$ cat config.mk
export PLATFORM = asap7
export DESIGN_NAME = fft_frame_streamer_flat
export DESIGN_NICKNAME = d
export VERILOG_FILES = /design/src/rtl/fft_frame_streamer_pkg.sv /design/src/rtl/fft_frame_streamer_if.sv /design/src/rtl/fft_pingpong_ram.sv /design/src/rtl/fft_frame_streamer.sv /design/src/flat_wrapper.sv
export SDC_FILE = /design/constraint.sdc
export NUM_CORES = 2
export LEC_CHECK = 0
export BUFFER_PORTS_ARGS = -buffer_cell BUFx2_ASAP7_75t_R
export CORE_MARGIN = 2
export CORE_UTILIZATION = 23
export CORNER = TC
export CTS_CLUSTER_SIZE = 14
export DETAILED_ROUTE_END_ITERATION = 8
export PLACE_DENSITY = 0.44
export SETUP_SLACK_MARGIN = 10.0
export SLEW_MARGIN = 15
export SYNTH_ARGS = -nofsm -noshare
export SYNTH_HDL_FRONTEND = slang
export SYNTH_SLANG_ARGS = --single-unit
$ cat constraint.sdc
# times in ps, capacitances in fF
create_clock -name clk -period 420 [get_ports clk]
set_clock_uncertainty 10 [all_clocks]
set_input_delay 84 -clock clk [delete_from_list [all_inputs] [get_ports clk]]
set_output_delay 84 -clock clk [all_outputs]
set_load 1 [all_outputs]
$ cat src/rtl/fft_frame_streamer_pkg.sv
// Shared constants and types for the ADC-to-FFT frame streamer.
// The T_DATA field positions are also used by the trigger detector.
package fft_frame_streamer_pkg;

  localparam int FRAME_LEN = 64;
  localparam int ADDR_W    = 6;
  localparam int SAMPLE_W  = 16;
  localparam int TDATA_W   = 32;

  localparam int REAL_LSB  = 0;
  localparam int REAL_MSB  = 15;
  localparam int IMAG_LSB  = 16;
  localparam int IMAG_MSB  = 31;

  typedef enum logic [1:0] {
    ST_IDLE,
    ST_FETCH,
    ST_SEND
  } rd_state_e;

  typedef struct packed {
    logic [TDATA_W-1:0] data;
    logic               last;
  } beat_t;

  // Real-only complex word: imag part stays zero.
  function automatic logic [TDATA_W-1:0] pack_tdata(input logic [SAMPLE_W-1:0] s);
    logic [TDATA_W-1:0] d;
    d = '0;
    d[REAL_MSB:REAL_LSB] = s;
    return d;
  endfunction

endpackage

$ cat src/rtl/fft_frame_streamer_if.sv
// AXI4-Stream link from the frame streamer to the FFT core.
interface fft_frame_streamer_if;
  import fft_frame_streamer_pkg::*;

  logic [TDATA_W-1:0] T_DATA;
  logic               T_VALID;
  logic               T_READY;
  logic               T_LAST;

  modport master (output T_DATA, output T_VALID, output T_LAST, input T_READY);
  modport slave  (input T_DATA, input T_VALID, input T_LAST, output T_READY);

endinterface

$ cat src/rtl/fft_pingpong_ram.sv
// Simple dual-port RAM holding both ping-pong frame banks; registered read.
module fft_pingpong_ram #(
  parameter int DATA_W = 32,
  parameter int AW     = 7
) (
  input  logic              clk,
  input  logic              we,
  input  logic [AW-1:0]     waddr,
  input  logic [DATA_W-1:0] wdata,
  input  logic              re,
  input  logic [AW-1:0]     raddr,
  output logic [DATA_W-1:0] rdata
);

  logic [DATA_W-1:0] mem [2**AW];
  logic [DATA_W-1:0] rdata_q;

  // No reset so the array maps onto block RAM.
  always_ff @(posedge clk) begin
    if (we) mem[waddr] <= wdata;
    if (re) rdata_q <= mem[raddr];
  end

  assign rdata = rdata_q;

endmodule

$ cat src/rtl/fft_frame_streamer.sv
// Captures ADC samples into ping-pong frame banks and streams each full
// frame to the FFT core over AXI4-Stream with back-to-back beats.
module fft_frame_streamer
  import fft_frame_streamer_pkg::*;
(
  input  logic                clk,
  input  logic                reset_b,
  input  logic                Enable,
  input  logic [SAMPLE_W-1:0] Sample,
  input  logic                Sample_Valid,
  input  logic                Clear_Overflow,
  output logic                Overflow,
  output logic [15:0]         Frame_Count,
  fft_frame_streamer_if.master axis
);

  localparam logic [ADDR_W-1:0] LAST_ADDR = ADDR_W'(FRAME_LEN - 1);

  // write side
  logic              wbank_q, wbank_d;
  logic [ADDR_W-1:0] wptr_q, wptr_d;
  logic [1:0]        bank_full_q, bank_full_d;
  logic              ovf_q, ovf_d;

  // read side
  rd_state_e         state_q, state_d;
  logic              rbank_q, rbank_d;
  logic [ADDR_W-1:0] rptr_q, rptr_d;
  logic              rd_done_q, rd_done_d;
  logic              rd_vld_q, rd_vld_d;
  logic              rd_last_q, rd_last_d;
  beat_t             out_q, out_d;
  logic              out_vld_q, out_vld_d;
  beat_t             skid_q, skid_d;
  logic              skid_vld_q, skid_vld_d;
  logic [15:0]       frame_cnt_q, frame_cnt_d;

  logic               wr_req, wr_en, drop, fill;
  logic               pop, frame_done, issue;
  logic [1:0]         occ;
  logic [TDATA_W-1:0] rdata;

  assign wr_req = Sample_Valid & Enable;
  assign wr_en  = wr_req & ~bank_full_q[wbank_q];
  assign drop   = wr_req &  bank_full_q[wbank_q];
  assign fill   = wr_en & (wptr_q == LAST_ADDR);

  assign pop        = out_vld_q & axis.T_READY;
  assign frame_done = (state_q == ST_SEND) & pop & out_q.last;
  // Words held or in flight once this cycle's pop retires; at most two fit.
  assign occ = 2'(out_vld_q) + 2'(skid_vld_q) + 2'(rd_vld_q) - 2'(pop);

  always_comb begin
    wptr_d  = wptr_q;
    wbank_d = wbank_q;
    ovf_d   = ovf_q;
    if (!Enable)    wptr_d = '0;
    else if (wr_en) wptr_d = wptr_q + 1'b1;
    if (fill) wbank_d = ~wbank_q;
    if (Clear_Overflow) ovf_d = 1'b0;
    if (drop)           ovf_d = 1'b1;
  end

  // Fill and frame-done always target different banks, so both can apply.
  always_comb begin
    bank_full_d = bank_full_q;
    if (frame_done) bank_full_d[rbank_q] = 1'b0;
    if (fill)       bank_full_d[wbank_q] = 1'b1;
  end

  always_comb begin
    state_d     = state_q;
    rbank_d     = rbank_q;
    rptr_d      = rptr_q;
    rd_done_d   = rd_done_q;
    out_d       = out_q;
    out_vld_d   = out_vld_q;
    skid_d      = skid_q;
    skid_vld_d  = skid_vld_q;
    frame_cnt_d = frame_cnt_q;
    issue       = 1'b0;

    case (state_q)
      ST_IDLE: begin
        if (bank_full_q[rbank_q]) begin
          issue   = 1'b1;
          state_d = ST_FETCH;
        end
      end
      ST_FETCH: begin
        issue   = ~rd_done_q & (occ <= 2'd1);
        state_d = ST_SEND;
      end
      ST_SEND: begin
        issue = ~rd_done_q & (occ <= 2'd1);
        if (frame_done) begin
          state_d     = ST_IDLE;
          rbank_d     = ~rbank_q;
          rd_done_d   = 1'b0;
          frame_cnt_d = frame_cnt_q + 16'd1;
        end
      end
      default: state_d = ST_IDLE;
    endcase

    if (issue) begin
      rptr_d = rptr_q + 1'b1;
      if (rptr_q == LAST_ADDR) rd_done_d = 1'b1;
    end

    // Retire the accepted beat, then slot the returning RAM word.
    if (pop) begin
      if (skid_vld_q) begin
        out_d      = skid_q;
        skid_vld_d = 1'b0;
      end else begin
        out_vld_d = 1'b0;
      end
    end
    if (rd_vld_q) begin
      if (!out_vld_d) begin
        out_d     = '{data: rdata, last: rd_last_q};
        out_vld_d = 1'b1;
      end else begin
        skid_d     = '{data: rdata, last: rd_last_q};
        skid_vld_d = 1'b1;
      end
    end
  end

  assign rd_vld_d  = issue;
  assign rd_last_d = issue & (rptr_q == LAST_ADDR);

  always_ff @(posedge clk or negedge reset_b) begin
    if (!reset_b) begin
      wbank_q     <= 1'b0;
      wptr_q      <= '0;
      bank_full_q <= '0;
      ovf_q       <= 1'b0;
      state_q     <= ST_IDLE;
      rbank_q     <= 1'b0;
      rptr_q      <= '0;
      rd_done_q   <= 1'b0;
      rd_vld_q    <= 1'b0;
      rd_last_q   <= 1'b0;
      out_q       <= '0;
      out_vld_q   <= 1'b0;
      skid_q      <= '0;
      skid_vld_q  <= 1'b0;
      frame_cnt_q <= '0;
    end else begin
      wbank_q     <= wbank_d;
      wptr_q      <= wptr_d;
      bank_full_q <= bank_full_d;
      ovf_q       <= ovf_d;
      state_q     <= state_d;
      rbank_q     <= rbank_d;
      rptr_q      <= rptr_d;
      rd_done_q   <= rd_done_d;
      rd_vld_q    <= rd_vld_d;
      rd_last_q   <= rd_last_d;
      out_q       <= out_d;
      out_vld_q   <= out_vld_d;
      skid_q      <= skid_d;
      skid_vld_q  <= skid_vld_d;
      frame_cnt_q <= frame_cnt_d;
    end
  end

  fft_pingpong_ram #(
    .DATA_W (TDATA_W),
    .AW     (ADDR_W + 1)
  ) u_ram (
    .clk   (clk),
    .we    (wr_en),
    .waddr ({wbank_q, wptr_q}),
    .wdata (pack_tdata(Sample)),
    .re    (issue),
    .raddr ({rbank_q, rptr_q}),
    .rdata (rdata)
  );

  assign axis.T_DATA  = out_q.data;
  assign axis.T_VALID = out_vld_q;
  assign axis.T_LAST  = out_q.last;
  assign Overflow     = ovf_q;
  assign Frame_Count  = frame_cnt_q;

endmodule

$ cat src/flat_wrapper.sv
// flat-port wrapper written by rule: the top's interface ports become plain ports
module fft_frame_streamer_flat import fft_frame_streamer_pkg::*;
  (clk, reset_b, Enable, Sample, Sample_Valid, Clear_Overflow, Overflow, Frame_Count, axis_T_DATA, axis_T_VALID, axis_T_LAST, axis_T_READY);
  fft_frame_streamer_if axis_i ();
  input  logic clk;
  input  logic reset_b;
  input  logic Enable;
  input  logic [SAMPLE_W-1:0] Sample;
  input  logic Sample_Valid;
  input  logic Clear_Overflow;
  output logic Overflow;
  output logic [15:0] Frame_Count;
  output wire logic [$bits(axis_i.T_DATA)-1:0] axis_T_DATA;
  output wire logic [$bits(axis_i.T_VALID)-1:0] axis_T_VALID;
  output wire logic [$bits(axis_i.T_LAST)-1:0] axis_T_LAST;
  input wire logic [$bits(axis_i.T_READY)-1:0] axis_T_READY;
  assign axis_T_DATA = axis_i.T_DATA;
  assign axis_T_VALID = axis_i.T_VALID;
  assign axis_T_LAST = axis_i.T_LAST;
  assign axis_i.T_READY = axis_T_READY;
  fft_frame_streamer u_core (.clk(clk), .reset_b(reset_b), .Enable(Enable), .Sample(Sample), .Sample_Valid(Sample_Valid), .Clear_Overflow(Clear_Overflow), .Overflow(Overflow), .Frame_Count(Frame_Count), .axis(axis_i));
endmodule
* Word level (Yosys, flattened, before mapping)
Memories as Yosys holds them, arrays and structs flattened. A register that Yosys moved wholly into a read port is not among the register bits.
Cells that the tools add are included.
** Operators by class
- Divide/modulo/power cells :: 0
- Add/sub/neg operators :: 6
- Eq/ne operators :: 7
- Multiply operators :: 0
- Reductions and logical operators :: 8
- Order comparisons :: 5
- Shift operators :: 0
- Mux-type cells :: 35
- Bitwise logic cells :: 16
** Operators with widths (number)
- $mux 33 :: 4
- $mux 1 :: 21
- $add 16x1->16 const B :: 1
- $add 6x1->6 const B :: 2
- $eq 6x6->1 const B :: 2
- $mux 6 :: 2
- $and 1x1->1 :: 9
- $mux 2 :: 4
- $ne 2x1->1 const B :: 3
- $pmux 2 s3 :: 1
- $reduce_and 2->1 :: 3
- $lt 1x2->1 const B :: 2
- $not 1->1 :: 4
- $add 1x1->2 :: 1
- $add 2x1->2 :: 1
- $and 2x2->2 :: 1
- $demux 1 s1 :: 2
- $eq 2x1->1 const B :: 1
- $eq 2x2->1 const B :: 1
- $ge 1x1->1 const B :: 2
- $le 2x1->1 const B :: 1
- $logic_and 1x1->1 :: 2
- $logic_not 2->1 :: 1
- $not 2->2 :: 1
- 5 further kinds :: 5
** Word-level totals
- Bits in read-only memories :: 0
- Output and inout bits :: 51
- Latch bits :: 0
- Word-level logic and storage cells :: 96
- Memories :: 1
- Bits of input ports :: 22
- Memory bits (writable) :: 2048
- Bits in registers :: 138
** Memories
- u_core.u_ram.mem :: words 128, bits a word 16, rd ports 1, clocked after memory_dff 1, wr ports 1, RTL line fft_pingpong_ram.sv:15 : logic [DATA_W-1:0] mem [2**AW];

* Depth between registers and ports, before layout
- Depth in word-level cells :: 9
- Gate-level depth with buffers :: 11

* Modules after synthesis
A second synthesis with hierarchy kept.
** Unflattened totals
- Cell total of the unflattened synthesis :: 22009
- Area total of the unflattened synthesis :: 2807.306 µm²
** By module, submodules not included
- fft_pingpong_ram :: sequential area each 1203.725 µm², cells an instance 21546, instances 1, area each 2736.710 µm²
- fft_frame_streamer :: sequential area each 40.182 µm², cells an instance 463, instances 1, area each 70.596 µm²

* Worst setup path before layout
Ideal clock, no wire load.
- Path kind :: input to register
- From :: in axis_T_READY
- To :: reg u_core.frame_cnt_q[15], in the netlist u_core.Frame_Count[15]
- Buffers on the path :: 2
- Stages :: 9
- Data required time :: 385.4 ps
- Path slack :: -3.5 ps
- Data arrival time :: 388.9 ps
- Cell sequence :: INVx2 OR5x1 BUFx3 OR5x1 BUFx3 OR5x1 OR5x1 OR3x1 XNOR2x1
** Between the ends
- Cells in the longest elaborated chain, start to end :: 4
** RTL lines
- from (decl) :: RTL line flat_wrapper.sv:16 : input wire logic [$bits(axis_i.T_READY)-1:0] axis_T_READY;
- $and 1x1->1 :: RTL line fft_frame_streamer.sv:48 : assign pop = out_vld_q & axis.T_READY;
- $and 1x1->1 (2 in a row) :: RTL line fft_frame_streamer.sv:49 : assign frame_done = (state_q == ST_SEND) & pop & out_q.last;
- $reduce_and 2->1 (no source line)
- to (signal assigned) :: RTL line fft_frame_streamer.sv:166 : frame_cnt_q <= frame_cnt_d;
- to (decl) :: RTL line fft_frame_streamer.sv:36 : logic [15:0] frame_cnt_q, frame_cnt_d;
Every way passes these cells.
A chain may end at the register's enable or synchronous reset.

==> reports/qor.yml <==
run_status:
  status: "finished, violations left"
  violations: "setup timing"
sta:
  fmax_mhz: 2216
  slew_headroom_pct: 26.61
  worst_slack_ps: -31.33
  fin_crit_ps: 451.3
  slew_violations: 0
  period_share_pct: 107.5
  hold_viol: 0
  rsz0062_at_grt: "true"
  setup_viol: 16
  worstMarginPinSlew_ps: 234.8
cells_and_area:
  final_util_pct: 25.46
  antennaDiodeCount: 0
  drive_gt1_share_pct: 23.53
  area_growth_pct: 10.09
  nets: 11227
  fillers: 26526
global_routing:
  grt_pass1_vias: 82849
  grt_max_degree: 54
  use_m4_pct: 1.290
  gr-total-overflow: 0
  use_m2_pct: 18.72
  top_usage_layer: "M2"
  grt.total_usage_pct: 7.126
  grt_pass1_wl_um: 58930
  grtUsagem3_pct: 13.88
die:
  die_y_um: 82.95
  dieWidth_um: 82.95
  rows: 291
  ios: 73
  start_util_pct: 23.13
  coreArea_sq_um: 6199
  die_area_sq_um: 6881
pwr:
  p_switching_mw: 7.182
  p_per_area_nw_per_um2: 13720
  p_leak_nw: 1529
  pwr-share-comb_pct: 39.2
  p_seq_share_pct: 30.6
  p_int_mw: 14.48
  ir_drop_mv: 6.390
  netSwitchingFraction_pct: 33.15
  clkPwrFrac_pct: 30.2
place:
  place.gp.congestion: 0.5625
  place_hpwl_um: 28010
  dp_worst_setup_slack_ps: -22.73
  port_buffers: 72
cts:
  cts_root_buf: "BUFx16f"
  clock_latency_ps: 133
  path_clk_slew_ps: 14
  cts_tree: "built"
  cts-buffers-inserted: 176
  cts.sink_count: 2154
  h-tree-depth: 4
  clockBufferDepth: 4
critical_path:
  cpPeakStageDelay_ps: 78
  crit_path_max_fanout: 44
  cp_slowest_cell: "DFFASRHQNx1"
  cp_data_arrival_time_ps: 562
  cp-start-kind: "flip-flop"
  cp_data_required_time_ps: 531
  r2r_slack_ps: -31
  end_kind: "flip-flop"
  path_class: "flip-flop to flip-flop"
  worstPathCellList: "BUFx6f -> BUFx24 -> OA211x2 -> OA21x2 -> OR4x2 -> AO21x1 -> AND3x4 -> AO221x1"
detailed_routing:
  drtPass1Iterations: 5
  wire_per_inst_um: 3.554
  avgViaCountPerCell: 8.073
  wirelength_um: 43550
  drt_iter0_drc: 2384
  via_count: 98932
  drc: 0
  ant_nets: 0
synthesis:
  syn-mean-instance-area_sq_um: 0.1289
  synthArstFlopShare_pct: 4.178
  synth_area_leader_cell: "DFFHQNx1"
  ys.flop_type: "DFFHQNx1"
  syn_inst: 11120
  ys_seq_elements: 2154
  yosysMostFrequentCell: "AO21x1"
  synth_top_area_share_pct: 41.98
  yosys-top-cells-area: "DFFHQNx1, AO21x1, NOR2x1, OA211x2, BUFx2"
  ys_types: 35
  ys_seq_area_share_pct: 44.36
  synth_common_cells: "AO21x1, DFFHQNx1, NOR2x1"
  ys_warn_count: 1
  syn_area_sq_um: 1434
job:
  drv_cap: 0
hold_path:
  hp-class: "primary input to flip-flop"
[worst max-delay path, delay by kind of cell, from the launching register on]
kind,cells,cell delay [ps]
compound gates,4,159
flops,1,78
simple gates,2,86
buf+inv,2,62
[layout by cell type (no fill, tap or decap), types with 98 or more instances in the layout]
master    Yosys  routed
AO21x1     2392    2391
DFFHQNx1   2064    2064
NOR2x1     2052    2051
OA211x2     700     700
NAND2x1     565     564
INVx1       567     562
BUFx3         2     385
AND2x2      386     384
BUFx6f        0     281
OR2x2       235     235
OR4x1       170     169
BUFx24        0     166
AOI211x1    154     154
AND3x1      161     152
BUFx2      1077     122
OA21x2      116     116
OAI21x1      98      98
[power by group through the flow]
stage / registers (mW) / logic [mW] / clock network, mW
final: 6.62 / 8.49 / 6.55
after global routing: 6.63 / 8.83 / 6.82
after CTS: 6.62 / 8.02 / 6.62
after detailed placement: 6.79 / 7.94 / 0
after global placement: 6.79 / 7.95 / 0
after floorplan: 6.72 / 5.56 / 0
[routing by layer]
layer  up-vias  routed length (um)
M6           0                   0
M5           0                 534
M3        3700               19980
M4         363                2627
M7           -                   0
M1       37182                   -
M2       57687               20410
[cells by family after synthesis]
logic type | count (synthesis) | synth area share (%)
DFF | 2154 | 44.36
xor gates and xnor gates | 22 | 0.2471
AOI/OAI and AO/OA | 3652 | 25.72
and+or+nand+nor | 3644 | 22.45
other | 1 | 0.003051
buffers and inverters | 1647 | 7.222
[path summary, 6_finish.rpt]
kind / startpoint / to / cells after the start
max in group asynchronous: reset_b / u_core.Overflow$_DFFE_PN0P_ / 8
worst max-delay path: u_core.rptr_q[2]$_DFFE_PN0P_ / u_core.u_ram.rdata[7]$_DFFE_PP_ / 8
worst max register to register: u_core.rptr_q[2]$_DFFE_PN0P_ / u_core.u_ram.rdata[7]$_DFFE_PP_ / 8
worst min register to register: u_core.axis.T_DATA[10]$_DFF_PN0_ / u_core.axis.T_DATA[10]$_DFF_PN0_ / 1
worst min-delay path: Sample[9] / u_core.u_ram.mem[125][9]$_DFFE_PP_ / 3
min in group asynchronous: reset_b / u_core.axis.T_DATA[14]$_DFF_PN0_ / 7
[timing repair]
| item | in CTS | in global routing |
|---|---|---|
| pin swaps | 0 | 41 |
| resized for setup | 24 | 126 |
| setup endpoints to repair | 19 | 17 |
| hold endpoints to repair | 268 | 0 |
| hold buffers | 48 | 0 |
| setup buffers | 1 | 54 |
| gates cloned | 0 | 27 |
[final cells by class]
class | instances | area, sq um | share of cell area (%)
clock buffers | 197 | 77.26 | 4.895
clock inverters | 9 | 2.260 | 0.1432
inverters | 568 | 25.15 | 1.593
multi-input cells | 7318 | 695.1 | 44.04
flip-flops and latches | 2154 | 636.0 | 40.29
well taps | 1021 | 29.77 | 1.886
tie cells | 90 | 3.937 | 0.2494
repair buffers | 897 | 109.0 | 6.906
[stage by stage]
stage / instances / setup TNS [ps] / power, mW / instance area (sq um) / hold slack (ps)
finish: 12254 / -331.0 / 21.66 / 1578 / 31.32
global placement: 11918 / -234.0 / 14.75 / 1478 / 46.71
global route: 12254 / -507.5 / 22.28 / 1578 / 14.15
floorplan: 11209 / 0 / 12.28 / 1438 / 44.26
detailed placement: 11918 / -222.4 / 14.73 / 1478 / 46.94
CTS: 12173 / -206.2 / 21.26 / 1562 / 0.4221
[sequential cells by signal, indices dropped and copies added, names as in the netlist, 6 cells and up]
signal and count:
u_core.rptr_q 6, u_core.axis.T_DATA 32, u_core.u_ram.mem 2048, u_core.skid_q 17
u_core.Frame_Count 16, u_core.wptr_q 6, u_core.u_ram.rdata 16
(Power assumes the default switching activity.)
